[src/rtl/ifetch_unit.sv]
// Instruction fetch front end: issues sequential reads under a buffer-credit limit,
// queues returned words with their PCs, and flushes/drops stale data on redirect.
module ifetch_unit #(
    parameter logic [31:0] RESET_ADDR = 32'h0000_0000,
    parameter int          DEPTH      = 4
) (
    input  logic        clk,
    input  logic        reset,
    input  logic        redirect,
    input  logic [31:0] redirect_addr,
    output logic        mem_req,
    output logic [31:0] mem_addr,
    input  logic        mem_gnt,
    input  logic        mem_rvalid,
    input  logic [31:0] mem_rdata,
    output logic        instr_valid,
    input  logic        instr_ready,
    output logic [31:0] instr,
    output logic [31:0] instr_pc
);
    localparam int AW = (DEPTH > 1) ? $clog2(DEPTH) : 1;
    localparam int CW = AW + 1;
    localparam logic [CW:0] DEPTH_C = (CW+1)'(DEPTH);

    typedef logic [CW-1:0] cnt_t;
    typedef logic [AW-1:0] ptr_t;

    logic [31:0] fetch_pc, fetch_pc_n;
    logic [31:0] resp_pc, resp_pc_n;
    logic [31:0] buf_instr [DEPTH];
    logic [31:0] buf_pc    [DEPTH];
    ptr_t        rd_ptr, rd_ptr_n;
    ptr_t        wr_ptr, wr_ptr_n;
    cnt_t        count, count_n;
    cnt_t        outstanding, outstanding_n;
    cnt_t        discard, discard_n;

    logic [CW:0] credit_used;
    logic        grant;
    logic        rsp;
    logic        push;
    logic        pop;
    logic [31:0] redirect_pc;
    logic        unused_addr_bits;

    assign redirect_pc      = {redirect_addr[31:2], 2'b00};
    assign unused_addr_bits = ^redirect_addr[1:0];

    // Outstanding requests reserve buffer slots, so a response can always be pushed.
    assign credit_used = {1'b0, outstanding} + {1'b0, count};
    assign mem_req     = ~reset & ~redirect & (credit_used < DEPTH_C);
    assign mem_addr    = fetch_pc;
    assign grant       = mem_req & mem_gnt;

    // A response with nothing outstanding is spurious and leaves state untouched.
    assign rsp  = mem_rvalid & (outstanding != '0) & ~reset;
    assign push = rsp & ~redirect & (discard == '0);

    assign instr_valid = (count != '0) & ~redirect;
    assign pop         = instr_valid & instr_ready;
    assign instr       = buf_instr[rd_ptr];
    assign instr_pc    = buf_pc[rd_ptr];

    always_comb begin
        fetch_pc_n    = fetch_pc;
        resp_pc_n     = resp_pc;
        rd_ptr_n      = rd_ptr;
        wr_ptr_n      = wr_ptr;
        count_n       = count;
        outstanding_n = outstanding;
        discard_n     = discard;
        if (redirect) begin
            // Everything still in flight becomes stale; a response arriving now is already dropped.
            fetch_pc_n    = redirect_pc;
            resp_pc_n     = redirect_pc;
            rd_ptr_n      = '0;
            wr_ptr_n      = '0;
            count_n       = '0;
            outstanding_n = outstanding - cnt_t'(rsp);
            discard_n     = outstanding - cnt_t'(rsp);
        end else begin
            if (grant) begin
                fetch_pc_n = fetch_pc + 32'd4;
            end
            outstanding_n = outstanding + cnt_t'(grant) - cnt_t'(rsp);
            if (rsp && (discard != '0)) begin
                discard_n = discard - cnt_t'(1);
            end
            if (push) begin
                resp_pc_n = resp_pc + 32'd4;
                wr_ptr_n  = wr_ptr + ptr_t'(1);
            end
            if (pop) begin
                rd_ptr_n = rd_ptr + ptr_t'(1);
            end
            count_n = count + cnt_t'(push) - cnt_t'(pop);
        end
    end

    always_ff @(posedge clk) begin
        if (reset) begin
            fetch_pc    <= RESET_ADDR;
            resp_pc     <= RESET_ADDR;
            rd_ptr      <= '0;
            wr_ptr      <= '0;
            count       <= '0;
            outstanding <= '0;
            discard     <= '0;
        end else begin
            fetch_pc    <= fetch_pc_n;
            resp_pc     <= resp_pc_n;
            rd_ptr      <= rd_ptr_n;
            wr_ptr      <= wr_ptr_n;
            count       <= count_n;
            outstanding <= outstanding_n;
            discard     <= discard_n;
        end
    end

    // Storage needs no reset; count qualifies every read.
    always_ff @(posedge clk) begin
        if (push) begin
            buf_instr[wr_ptr] <= mem_rdata;
            buf_pc[wr_ptr]    <= resp_pc;
        end
    end

endmodule

[config.mk]
export PLATFORM = asap7
export DESIGN_NAME = ifetch_unit
export DESIGN_NICKNAME = d
export VERILOG_FILES = /design/src/rtl/ifetch_unit.sv
export SDC_FILE = /design/constraint.sdc
export NUM_CORES = 1
export LEC_CHECK = 0
export ABC_AREA = 0
export BUFFER_PORTS_ARGS = -buffer_cell BUFx2_ASAP7_75t_R
export CORE_MARGIN = 1
export CORE_UTILIZATION = 25
export CORNER = BC
export DETAILED_ROUTE_END_ITERATION = 8
export PLACE_DENSITY = 0.49
export RECOVER_POWER = 50
export SKIP_LAST_GASP = 1
export SYNTH_ARGS = -nofsm -noshare
export SYNTH_HDL_FRONTEND = slang
export SYNTH_SLANG_ARGS = --single-unit
export TNS_END_PERCENT = 20
[constraint.sdc]
# times in ps, capacitances in fF
create_clock -name clk -period 418 [get_ports clk]
set_clock_uncertainty 20 [all_clocks]
set_input_delay 125.4 -clock clk [delete_from_list [all_inputs] [get_ports clk]]
set_output_delay 125.4 -clock clk [all_outputs]
set_load 0.5 [all_outputs]
[asap7_excerpts/config.mk]
# From asap7/config.mk (excerpt)
# The design's config.mk overrides what is set with ?=.
export DONT_USE_CELLS          = *x1p*_ASAP7* *xp*_ASAP7*
export DONT_USE_CELLS          += SDF* ICG*
export IO_PLACER_H             ?= M4
export IO_PLACER_V             ?= M5
export MIN_ROUTING_LAYER       ?= M2
export MIN_CLK_ROUTING_LAYER   ?= M4
export MAX_ROUTING_LAYER       ?= M7
[asap7_excerpts/tech.lef]
# From asap7/lef/asap7_tech_1x_201209.lef (excerpt)
LAYER M2
  TYPE ROUTING ;
  DIRECTION HORIZONTAL ;
  WIDTH 0.018 ;
  PITCH 0.045 0.036 ;
END M2
LAYER M3
  TYPE ROUTING ;
  DIRECTION VERTICAL ;
  PITCH 0.036 ;
  WIDTH 0.018 ;
END M3
LAYER M4
  TYPE ROUTING ;
  DIRECTION HORIZONTAL ;
  PITCH 0.048 ;
  WIDTH 0.024 ;
END M4
LAYER M5
  TYPE ROUTING ;
  DIRECTION VERTICAL ;
  PITCH 0.048 ;
  WIDTH 0.024 ;
END M5
LAYER M6
  TYPE ROUTING ;
  DIRECTION HORIZONTAL ;
  PITCH 0.064 ;
  WIDTH 0.032 ;
END M6
LAYER M7
  TYPE ROUTING ;
  DIRECTION VERTICAL ;
  PITCH 0.064 ;
  WIDTH 0.032 ;
  TYPE ROUTING ;
  DIRECTION VERTICAL ;
END M7
# From asap7/lef/asap7sc7p5t_28_R_1x_220121a.lef (excerpt)
SITE asap7sc7p5t
  CLASS CORE ;
  SIZE 0.054 BY 0.270 ;
END asap7sc7p5t
[asap7_excerpts/setRC.tcl]
# From asap7/setRC.tcl (excerpt)
# kohm/um and fF/um, for estimates until the routed wires are extracted.
set_layer_rc -layer M2 -resistance 4.62311E-02 -capacitance 1.84542E-01
set_layer_rc -layer M3 -resistance 3.63251E-02 -capacitance 1.53955E-01
set_layer_rc -layer M4 -resistance 2.03083E-02 -capacitance 1.89434E-01
set_layer_rc -layer M5 -resistance 1.93005E-02 -capacitance 1.71593E-01
set_layer_rc -layer M6 -resistance 1.18619E-02 -capacitance 1.76146E-01
set_layer_rc -layer M7 -resistance 1.25311E-02 -capacitance 1.47030E-01
set_wire_rc -signal -resistance 3.23151E-02 -capacitance 1.73323E-01
set_wire_rc -clock -resistance 5.13971E-02 -capacitance 1.44549E-01
[asap7_excerpts/cells.lib]
/* Parts of the Liberty data used for synthesis and timing (excerpt, values as in the source). It
   holds, for a selection of cell families, the type with the most total area after synthesis (run
   1). Some cells of the worst setup path after layout (run 1) are included. Delay tables are given
   for some arcs of that path, cut to the rows and columns near its slews and loads. Where several
   tables fit an arc's edges, the slowest sets its delay; tables that set no delay on this path are
   left out. Units and nominal conditions, the same in each file, are given once. Everything else is
   left out. */
/* asap7/lib/NLDM/asap7sc7p5t_AO_RVT_FF_nldm_211120.lib.gz */
library (asap7sc7p5t_AO_RVT_FF_nldm_211120) {
  delay_model : table_lookup;
  capacitive_load_unit (1,ff);
  leakage_power_unit : "1pW";
  time_unit : "1ps";
  voltage_unit : "1V";
  input_threshold_pct_fall : 50;
  input_threshold_pct_rise : 50;
  nom_temperature : 0;
  nom_voltage : 0.77;
  output_threshold_pct_fall : 50;
  output_threshold_pct_rise : 50;
  slew_lower_threshold_pct_fall : 10;
  slew_lower_threshold_pct_rise : 10;
  slew_upper_threshold_pct_fall : 90;
  slew_upper_threshold_pct_rise : 90;
  operating_conditions (PVT_0P77V_0C) {
    process : 1;
    temperature : 0;
    voltage : 0.77;
  }
  lu_table_template (delay_template_7x7_x1) {
    variable_1 : input_net_transition;
    variable_2 : total_output_net_capacitance;
  }
  cell (AO21x1_ASAP7_75t_R) {
    area : 0.08748;
    leakage_power () {
      value : 82.0151;
    }
    pin (Y) {
      direction : output;
      function : "(A1 * A2) + (B)";
      timing () {
        related_pin : "B";
        timing_sense : positive_unate;
        timing_type : combinational;
        when : "(!A1 * A2)";
        cell_fall (delay_template_7x7_x1) {
          index_1 ("10, 20, 40");
          index_2 ("0.72, 1.44, 2.88");
          values ( \
            "16.1007, 18.2854, 22.0666", \
            "18.1893, 20.3957, 24.1997", \
            "21.4145, 23.7052, 27.5874" \
          );
        }
      }
    }
    pin (A1) {
      direction : input;
      capacitance : 0.620008;
    }
    pin (A2) {
      direction : input;
      capacitance : 0.634173;
    }
    pin (B) {
      direction : input;
      capacitance : 0.634463;
    }
  }
}
/* asap7/lib/NLDM/asap7sc7p5t_INVBUF_RVT_FF_nldm_220122.lib.gz */
library (asap7sc7p5t_INVBUF_RVT_FF_nldm_211120) {
  lu_table_template (delay_template_7x7_x1) {
    variable_1 : input_net_transition;
    variable_2 : total_output_net_capacitance;
  }
  cell (BUFx2_ASAP7_75t_R) {
    area : 0.0729;
    pin (Y) {
      direction : output;
      function : "A";
      timing () {
        related_pin : "A";
        timing_sense : positive_unate;
        timing_type : combinational;
        cell_fall (delay_template_7x7_x1) {
          index_1 ("10, 20");
          index_2 ("1.44, 2.88");
          values ( \
            "15.033, 17.2451", \
            "18.1586, 20.3794" \
          );
        }
      }
    }
    pin (A) {
      direction : input;
      capacitance : 0.577042;
    }
  }
}
/* asap7/lib/NLDM/asap7sc7p5t_OA_RVT_FF_nldm_211120.lib.gz */
library (asap7sc7p5t_OA_RVT_FF_nldm_211120) {
  lu_table_template (delay_template_7x7_x1) {
    variable_1 : input_net_transition;
    variable_2 : total_output_net_capacitance;
  }
  cell (OA211x2_ASAP7_75t_R) {
    area : 0.11664;
    pin (Y) {
      direction : output;
      function : "(A1 * B * C) + (A2 * B * C)";
      timing () {
        related_pin : "A2";
        timing_sense : positive_unate;
        timing_type : combinational;
        cell_fall (delay_template_7x7_x1) {
          index_1 ("40, 80, 160");
          index_2 ("1.44, 2.88");
          values ( \
            "32.2548, 35.0184", \
            "40.6716, 43.6046", \
            "52.8442, 56.0481" \
          );
        }
      }
    }
    pin (A1) {
      direction : input;
      capacitance : 0.541166;
    }
    pin (A2) {
      direction : input;
      capacitance : 0.570419;
    }
    pin (B) {
      direction : input;
      capacitance : 0.437017;
    }
    pin (C) {
      direction : input;
      capacitance : 0.447261;
    }
  }
}
/* asap7/lib/NLDM/asap7sc7p5t_SIMPLE_RVT_FF_nldm_211120.lib.gz */
library (asap7sc7p5t_SIMPLE_RVT_FF_nldm_250407) {
  cell (AND2x2_ASAP7_75t_R) {
    area : 0.08748;
    cell_leakage_power : 91.3895;
    leakage_power () {
      value : 91.3895;
    }
    pin (Y) {
      direction : output;
      function : "(A * B)";
    }
    pin (A) {
      direction : input;
      capacitance : 0.565527;
    }
    pin (B) {
      direction : input;
      capacitance : 0.577011;
    }
  }
  cell (NAND2x1_ASAP7_75t_R) {
    area : 0.08748;
    cell_leakage_power : 73.0228;
    leakage_power () {
      value : 73.0228;
    }
    pin (Y) {
      direction : output;
      function : "(!A) + (!B)";
    }
    pin (A) {
      direction : input;
      capacitance : 1.07898;
    }
    pin (B) {
      direction : input;
      capacitance : 1.08055;
    }
  }
  cell (NOR2x1_ASAP7_75t_R) {
    area : 0.08748;
    cell_leakage_power : 45.8729;
    leakage_power () {
      value : 45.8729;
    }
    pin (Y) {
      direction : output;
      function : "(!A * !B)";
    }
    pin (A) {
      direction : input;
      capacitance : 1.08944;
    }
    pin (B) {
      direction : input;
      capacitance : 1.10419;
    }
  }
}
/* asap7/lib/NLDM/asap7sc7p5t_SEQ_RVT_FF_nldm_220123.lib */
library (asap7sc7p5t_SEQ_RVT_FF_nldm_220123) {
  lu_table_template (delay_template_7x7) {
    variable_1 : input_net_transition;
    variable_2 : total_output_net_capacitance;
  }
  cell (DFFHQNx1_ASAP7_75t_R) {
    area : 0.2916;
    leakage_power () {
      value : 150.698;
    }
    pin (QN) {
      direction : output;
      function : "IQN";
    }
    pin (CLK) {
      direction : input;
      capacitance : 0.52201;
    }
    pin (D) {
      direction : input;
      capacitance : 0.62135;
    }
    ff (IQN,IQNN) {
      clocked_on : "CLK";
      next_state : "!D";
    }
  }
  cell (DFFHQNx3_ASAP7_75t_R) {
    area : 0.32076;
    pin (QN) {
      direction : output;
      function : "IQN";
      timing () {
        related_pin : "CLK";
        timing_sense : non_unate;
        timing_type : rising_edge;
        cell_fall (delay_template_7x7) {
          index_1 ("5, 10, 20");
          index_2 ("5.76, 11.52, 23.04");
          values ( \
            "54.5272, 62.8761, 75.4784", \
            "56.0784, 64.429, 77.0307", \
            "58.8273, 67.1793, 79.7628" \
          );
        }
      }
    }
    pin (CLK) {
      direction : input;
      capacitance : 0.522174;
    }
    pin (D) {
      direction : input;
      capacitance : 0.621641;
    }
    ff (IQN,IQNN) {
      clocked_on : "CLK";
      next_state : "!D";
    }
  }
}
## Word-level counts from Yosys, hierarchy flattened

Memory sizes are Yosys's and may differ from the RTL's. A register that Yosys moved wholly into a read port is not among the register bits.
Index checks and enable logic that the tools add are counted.

| storage, ports and cells | value |
|---|---|
| memories kept | 2 |
| output and inout port bits | 98 |
| input port bits | 70 |
| bits in writable memories | 256 |
| register bits after elaboration | 77 |
| word-level logic and storage cells | 56 |

Memory list:

| memory | words | width | read ports | clocked after memory_dff | write ports | line | source |
|---|---|---|---|---|---|---|---|
| buf_instr | 4 | 32 | 1 | 1 | 1 | 30 | `logic [31:0] buf_instr [DEPTH];` |
| buf_pc | 4 | 32 | 1 | 1 | 1 | 31 | `logic [31:0] buf_pc [DEPTH];` |

| cells by class | value |
|---|---|
| muxes and demuxes | 13 |
| order comparisons | 1 |
| bitwise operators | 11 |
| add/sub/neg operators | 11 |
| reduce and logical (&&, ||, !) cells | 9 |

Operators with widths:

| cell | count |
|---|---|
| 32-bit 2-to-1 mux | 4 |
| 32-bit by 3-bit adder with 32-bit output, second input constant | 2 |
| 1-bit bitwise AND | 9 |
| 3-bit 2-to-1 mux | 3 |
| 3-bit nonzero test | 3 |
| 3-bit by 1-bit subtractor with 3-bit output | 3 |
| 2-bit 2-to-1 mux | 4 |
| 3-bit by 1-bit adder with 3-bit output | 2 |
| 2-bit nonzero test | 3 |
| 2-bit by 1-bit adder with 2-bit output, second input constant | 2 |
| 3-bit by 3-bit adder with 4-bit output | 1 |
| 4-bit by 3-bit < comparator with 1-bit output, second input constant | 1 |
| 3-bit zero test | 1 |
| 3-bit by 1-bit subtractor with 3-bit output, second input constant | 1 |
| 1-bit 2-to-1 mux | 2 |
| 1-bit inverter | 2 |
| 2-bit OR reduction | 1 |
| 1-bit logical AND | 1 |

## Logic depth before layout (Yosys ltp)

Gate-level depths: netlist (run 1).

| depth | value |
|---|---|
| depth in word-level cells | 7 |
| mapped depth | 10 |
| depth with buffers taken out | 8 |

## Worst setup path after synthesis (run 1)

No wires, ideal clock.

| path | value |
|---|---|
| path kind | input port to flip-flop |
| from | in redirect |
| to | reg count[2] |
| path slack | 54.8 ps |
| arrival time | 328.2 ps |
| required time | 383.0 ps |
| path buffers | 2 |
| cell stages on the path | 10 |
| cell sequence | BUFx3 INVx1 AND4x1 BUFx2 AND3x1 OA21x2 FAx1 XNOR2x2 XNOR2x2 AND2x2 |

| on the way | value |
|---|---|
| longest elaborated chain between the ends | 5 |

RTL lines:

| what | line | source |
|---|---|---|
| from (decl) | 9 | `input logic redirect,` |
| 1-bit inverter | 57, 59 |  |
| 1-bit bitwise AND (2 in series) | 57 | `assign push = rsp & ~redirect & (discard == '0);` |
| 3-bit by 1-bit adder with 3-bit output | 96 | `count_n = count + cnt_t'(push) - cnt_t'(pop);` |
| 3-bit by 1-bit subtractor with 3-bit output | 96 |  |
| to (signal assigned) | 114 | `count <= count_n;` |
| to (decl) | 34 | `cnt_t count, count_n;` |

Several ways; a longest one is shown, not always the timed one.
A chain may end at the register's enable or synchronous reset.

## Use of the excerpt's cells after synthesis (run 1)

Cells by type:

| library cell | count | total area (sq um) |
|---|---|---|
| DFFHQNx1 | 323 | 94.187 |
| AO21x1 | 263 | 23.007 |
| NOR2x1 | 154 | 13.472 |
| NAND2x1 | 152 | 13.297 |
| AND2x2 | 144 | 12.597 |
| BUFx2 | 149 | 10.862 |
| OA211x2 | 70 | 8.165 |
| other types (31) | 616 | 56.279 |
| all cells | 1871 | 231.866 |

## Cell delays on the worst setup path of the routed design (run 1)

With extracted wires. A load is pins plus wire; the timer also models wire resistance, so a delay can differ from the table's value at that load.

| launch | value |
|---|---|
| path kind | flip-flop to output port |
| launch clock arrival | 68.5 ps |

Arcs:

| library cell | pins | edge in and out | input wire delay (ps) | slew at the input (ps) | fanout | load capacitance (fF) | arc delay (ps) |
|---|---|---|---|---|---|---|---|
| DFFHQNx3 | CLK -> QN | rise -> fall | 0.0 | 14.8 | 5 | 7.93 | 59.6 |
| BUFx6f | A -> Y | fall -> fall | 3.1 | 35.0 | 53 | 53.38 | 23.9 |
| OA211x2 | A2 -> Y | fall -> fall | 39.1 | 128.8 | 1 | 0.79 | 46.7 |
| AO21x1 | B -> Y | fall -> fall | 0.1 | 11.9 | 1 | 1.32 | 18.2 |
| BUFx2 | A -> Y | fall -> fall | 0.3 | 12.4 | 1 | 0.60 | 14.5 |

| at the end point | value |
|---|---|
| arrival time | 274.0 ps |
| required time | 272.6 ps |
| path slack | -1.4 ps |

==> summary.md, run 1 <==
| Metric | Value |
|---|---|
| Bufs and invs on worst path | 2 |
| Total placed cells including tap cells | 2,195 |
| HPWL after detailed placement | ~3700 um |
| Failing checks | negative setup slack |
| Starting density of the core | 25.2% |
| Drt wl/cell | 2.47 um |
| H-tree levels | 1 |
| PortBufs | ~160 |
| Yosys warns | 1 |
| Overall power | 3.26 mW |
| Routed WL | between 5000 and 6000 um |
| Final setup margin | -1.37 ps |
| Data arrival, critical path | 274 ps |
| Cell family contributing the most delay on the critical path | compound AO/OA/AOI/OAI gates |
| PD cells | between 10,000 and 15,000 mW/mm2 |
| Largest net degree at the start of global routing | 63 |
| Drt pass-1 iters | 4 |
| Setup violations, final | 2 |
| Root Driver | BUFx8 |
| Fin. max-slew vios | 0 |
| Routed Antenna Nets | 0 |
| DP Area | 245 um2 |
| CTS buffer count | 20 |
| Final global-route overflow total | 0 |
| Worst-path clk slew | 15 ps |
| DIE AREA | 0.00105 mm2 |
| Post-synth top area cell | DFFHQNx1 |
| Worst-path cell chain | BUFx6f -> OA211x2 -> AO21x1 -> BUFx2 |
| Post-synthesis cell area | 232 um2 |
| Synth unique cells | 38 |
| Fin crit share | 100% |
| Worst Max-Slew Pin Slew | 224 ps |
| Clock Tree Buf Depth | 3 |
| Commonest non-fill, non-tap cell in the layout | DFFHQNx1 |
| Worst Path Required | 273 ps |
| Maximum VDD drop | ~0.0039 V |
| Most frequent cells in the layout | DFFHQNx1, AO21x1, INVx1, BUFx2, NOR2x1 |
| Slew headroom | 29.9% |
| RSZ-0062 raised after global routing | yes |
| Final Cell Area | 253 um2 |
| CP max stage delay | 60 ps |
| Clock sinks | 323 |
| Vias | 16,000 |
| Worst-path fanout max | 53 |
| Antenna diodes | 0 |
| Area contributors post-synth | DFFHQNx1, AO21x1, NOR2x1 |
| Overall Global Routing Usage | 6.16% |
| HP Class | flop to flop |
| Worst setup SP type | flop |
| Pleak | around 170 nW |
| Achievable Freq | between 2000 and 2500 MHz |
| Worst-skew pair later-pin latency | around 70 ps |
| Initial DRC count | ~330 |
| Final hold vios | 0 |
| First-pass GRT wire length | 8270 um |
| Final Non-Filler Cells | 2,232 |
| Final net count | 2,010 |
| Status | complete, but fails checks |
| Yosys reg bits | between 300 and 400 |
| Area grow syn2layout | 9.01% |
| Share of the synthesized area in the top cell type | 40.6% |
| Die W | about 32 um |
| Crit path max-delay cell type | DFFHQNx3 |
| DR vias/cell | 7.17 |
| Register area share after synthesis | roughly two fifths |
| Gate Count Post-Synth | 1,871 |
| DRC violations left | 0 |
| Max-Cap Viols | 0 |
| Core region area | 919 um2 |
| Nature of the critical path endpoint | output pin |
| Die H | 32.5 um |
| Tmin final | about 420 ps |
| Avg Cell Area, Syn | 0.124 um2 |
| Crit Path Class | flop to output pin |
| Io pins | ~170 |
| Vias in the first global route | 14,700 |
| CTS tree | done |
| Placer Congestion | 0.530 |
| Row count | 112 |
| Final Core Density | between 20% and 30% |
| Layout cell share with drive strength beyond 1 | 30.1% |
==> logic make-up after synthesis <==
kind of cell / synth area share [%]
other: 0.0189
DFF: 40.6
xor gates and xnor gates: 0.968
AOI/OAI and AO/OA: 26.9
and+or+nand+nor: 22.5
buffers and inverters: 8.78
adders and majority gates: 0.233
==> path summary, 6_finish.rpt <==
check,depth (start not counted),end,slack (ps),startpoint
worst min register to register,1,buf_pc[1][3],18,buf_pc[1][3]
worst max register to register,6,buf_instr[0][7],74,outstanding[0]
worst min-delay path,1,buf_pc[1][3],18,buf_pc[1][3]
worst max-delay path,4,instr_pc[25],-1,flop
==> layout make-up <==
cell class | instances | area, um2
tie | 4 | 0.175
timing repair buffer | 206 | 15.6
sequential | 323 | 94.2
tap | 281 | 8.19
multi-input combinational | 1198 | 117
inverter | 185 | 8.09
clock buffer | 31 | 8.56
clock inverter | 4 | 0.656
fill | 4160 | 667
==> routing by layer <==
layer / wire length, um / vias to the layer above / track usage, % / part of all wire (%)
M3: 2480 / 737 / 11.9 / 45
M1: - / 6342 / - / -
M7: 0 / - / 0 / 0
M6: 0 / 0 / 0 / 0
M4: 449 / 81 / 1.73 / 8.1
M5: 125 / 0 / 0.919 / 2.3
M2: 2460 / 8854 / 15.5 / 45
==> power breakdown <==
part / total (mW) / internal, mW / leakage [nW] / switching, mW
Clock: 1.04 / 0.588 / 8.93 / 0.450
Sequential: 1.49 / 1.42 / 47.7 / 0.0771
Combinational: 0.726 / 0.423 / 111 / 0.304
==> synth_stat cells, drive strengths merged <==
cell type,n
NOR3,7
NAND3,2
OA31,2
DFFHQN,323
OA21,97
OR3,47
TIELO,1
AOI22,3
AND5,1
OR4,26
AO32,32
OAI21,26
OA22,1
AOI21,84
AO22,8
XNOR2,8
AND2,144
MAJ,1
OAI22,3
AOI211,3
OA211,70
AOI221,3
BUF,164
OR2,13
OR5,7
NOR2,154
NAND2,152
AO21,263
INV,185
XOR2,6
AO221,4
FA,2
AO211,2
AND3,16
AND4,11
==> repair_timing <==
item,CTS,global route
pin swaps,0,8
gates resized for setup,0,2
hold buffers,0,0
setup endpoints to repair,7,20
setup buffers,2,0
==> metrics by stage <==
stage	setup TNS [ps]	hold slack [ps]	setup slack (ps)
after floorplan	0	16.5	54.8
after global placement	0	17.2	40.0
after detailed placement	0	17.5	37.7
after CTS	0	17.8	11.6
after global routing	-8.02	18.2	-3.66
final	-2.30	17.5	-1.37
==> sequential cells by signal (all words and copies together) (netlist names), named ones only <==
signal	cells
rd_ptr	2
buf_instr	128
count	3
resp_pc	30
wr_ptr	2
buf_pc	120
mem_addr	30
discard	3
outstanding	3
Power figures use the tool's default switching activity.
==> inputs of run 2 (changes only) <==
- CORE_UTILIZATION: 25 -> 55
- PLACE_DENSITY: 0.49 -> 0.83
==> summary.md, run 2 (synthesis gave the netlist of run 1 again) <==
| Metric | Value |
|---|---|
| Commonest non-fill, non-tap cell in the layout | DFFHQNx1 |
| Clock sinks | 323 (unchanged) |
| PD cells | 12,800 mW/mm2 (-0.33%) |
| Worst Reg-to-Reg Cells | 6 (unchanged) |
| Worst-path clk slew | 13 ps (-2 ps) |
| Part of the power in the clock network | 31.0% (-0.9 points) |
| Final net count | 2,027 (+0.85%) |
| Overall power | 3.21 mW (-1.5%) |
| PortBufs | 161 (unchanged) |
| Overall Global Routing Usage | 10.9% (+4.7 points) |
| Starting density of the core | 55.9% (+31 points) |
| Worst-path fanout max | 22 (-58%) |
| Reg-to-reg critical path startpoint | outstanding[0] |
| Area grow syn2layout | 7.70% |
| Tmin final | 412 ps (-7.62 ps) |
| Area of the multi-input gates | 117 um2 (unchanged) |
| Pleak | 167 nW (-0.28%) |
| Row count | 75 (-33%) |
| Max reg flops | 128 (unchanged) |
| Seq. cell area | 94.2 um2 (about the same) |
| Final Non-Filler Cells | 2,133 (-4.4%) |
| Drt wl/cell | 2.18 um (-12%) |
| Worst flop-to-flop path endpoint | buf_instr[0][7] |
| Worst setup SP type | flop |
| Routed WL | 4650 um (-16%) |
| Worst-path cell chain | INVx1 -> BUFx6f -> OA211x2 -> AO21x1 -> BUFx2 |
| Flop-to-flop setup slack | 89 ps (+16 ps) |
| Maximum VDD drop | 0.00451 V (+14%) |
| Largest net degree at the start of global routing | 63 (unchanged) |
| FILL cells | 2,089 (-50%) |
| Total placed cells including tap cells | 2,064 (-6.0%) |
| Setup violations, final | 0 (-2) |
| Resize count post-CTS | 0 (unchanged) |
| DR vias/cell | 7.54 (+5.2%) |
| Pint | 2.41 mW (-0.56%) |
| Placer Congestion | 0.538 (+1.5%) |
| P_sw | 795 uW (-4.4%) |
| Hold worst-path end | buf_pc[2][10] |
| Max-Cap Viols | 0 (unchanged) |
| Sequential Power Share | 46.6% (+0.8 points) |
| Io pins | 168 (unchanged) |
| Final global-route overflow total | 0 (unchanged) |
| HP Class | flop to flop |
| Initial DRC count | 461 (+42%) |
| Vias in the first global route | 15,000 (+1.5%) |
| CTS tree | done |
| Gate power share | 22.4% (about the same) |
| Setup TNS | 0 ps (+2.30 ps) |
| Achievable Freq | 2430 MHz (+1.9%) |
| Status | finished, final reports clean |
| H-tree levels | 2 (+1) |
| Worst Max-Slew Pin Slew | 181 ps (-43.4 ps) |
| First-pass GRT wire length | 7360 um (-11%) |
| Slew headroom | 43.5% (+14 points) |
| Layout cell share with drive strength beyond 1 | 31.2% (+1.1 points) |
| Clock Tree Buf Depth | 3 (unchanged) |
| Die W | 22.5 um (-31%) |
| Post-CTS Setup Repair Bufs | 0 (-2) |
| Largest regs | buf_instr (128), buf_pc (120) |
| Fin crit share | 98.5% (-1.8 points) |
| Core region area | 414 um2 (-55%) |
| CTS buffer count | 38 (+90%) |
| Hold wc startpoint | buf_pc[2][10] |
| Drt pass-1 iters | 4 (unchanged) |
| Root Driver | BUFx4 |
| Die H | 22.5 um (-31%) |
| Final hold vios | 0 (unchanged) |
| Biggest register | buf_instr |
| DIE AREA | 508 um2 (-52%) |
| Antenna diodes | 0 (unchanged) |
| Vias | 16,100 (+0.49%) |
| Crit Path Class | flop to output pin |
| Switching part of the total | 24.8% (-0.74 points) |
| Routed Antenna Nets | 0 (unchanged) |
| Hold depth | 1 (unchanged) |
| Fin. max-slew vios | 0 (unchanged) |
| HPWL after detailed placement | 3170 um (-14%) |
| Crit path max-delay cell type | DFFHQNx1 |
| Nature of the critical path endpoint | output pin |
| Hold buffer count at CTS | 0 (unchanged) |
| Worst-skew pair later-pin latency | 72 ps (+2 ps) |
| DRC violations left | 0 (unchanged) |
| CP max stage delay | 40 ps (-19 ps) |
| Most frequent cells in the layout | DFFHQNx1, AO21x1, BUFx2 |
| Worst Path Required | 273 ps (about the same) |
| Data arrival, critical path | 266 ps (-8 ps) |
-- run 2: cell types whose count changed in the layout (fill, tap and decap cells not counted), moves of 2 or more --
cell,change
BUFx6f,+4
BUFx2,+2
BUFx16f,-18
BUFx4,+5
BUFx3,+2
BUFx8,+31
BUFx12,-2
BUFx4f,+11
-- run 2: per-stage QoR --
step | area, um2 | util (%) | worst slack [ps] | hold slack [ps]
global route | 250 | 60.3 | -3.67 | 18.0
CTS | 250 | 60.4 | 2.94 | 17.8
global placement | 240 | 58.0 | 40.6 | 17.2
detailed placement | 240 | 58.0 | 38.4 | 17.5
floorplan | 232 | - | 54.8 | 16.5
finish | 250 | 60.3 | 6.25 | 17.6
-- run 2: layout make-up --
class | count | share of cell area (%)
clock buffers | 65 | 3.88
clock inverters | 3 | 0.0876
inverters | 185 | 3.24
multi-input cells | 1198 | 47.0
flip-flops and latches | 323 | 37.7
well taps | 150 | 1.75
tie cells | 4 | 0.0701
repair buffers | 205 | 6.28
-- run 2: worst max path at each step --
stage          slack, ps            to      from  cells past startpoint
6_report               6  instr_pc[23]      flop                      5
5_1_grt               -4  instr_pc[23]      flop                      5
4_1_cts                3      instr[5]      flop                      4
3_5_place_dp          38   mem_addr[2]     reset                      6
3_3_place_gp          41   mem_addr[2]     reset                      6
2_1_floorplan         55      count[2]  redirect                     10
-- run 2: power by group through the flow --
stage	Sequential, mW	Clock [mW]	Combinational (mW)
detailed placement	1.53	0	0.721
floorplan	1.51	0	0.535
CTS	1.49	1.00	0.724
global route	1.50	1.04	0.756
global placement	1.53	0	0.712
finish	1.49	0.995	0.718
-- run 2: worst max-delay path: cells and delay by family, from the launching register on --
family	cells	cell delay [ps]
flops	1	40
compound gates	2	54
buf+inv	3	85
-- run 2: per-layer routing --
| layer | part of all wire [%] | wire (um) | GRT usage, % |
|---|---|---|---|
| M7 | 0 | 0 | 0 |
| M3 | 48 | 2250 | 22.3 |
| M4 | 12 | 546 | 2.74 |
| M2 | 37 | 1730 | 25.6 |
| M6 | 0.043 | 2 | 0 |
| M5 | 2.5 | 116 | 2.10 |
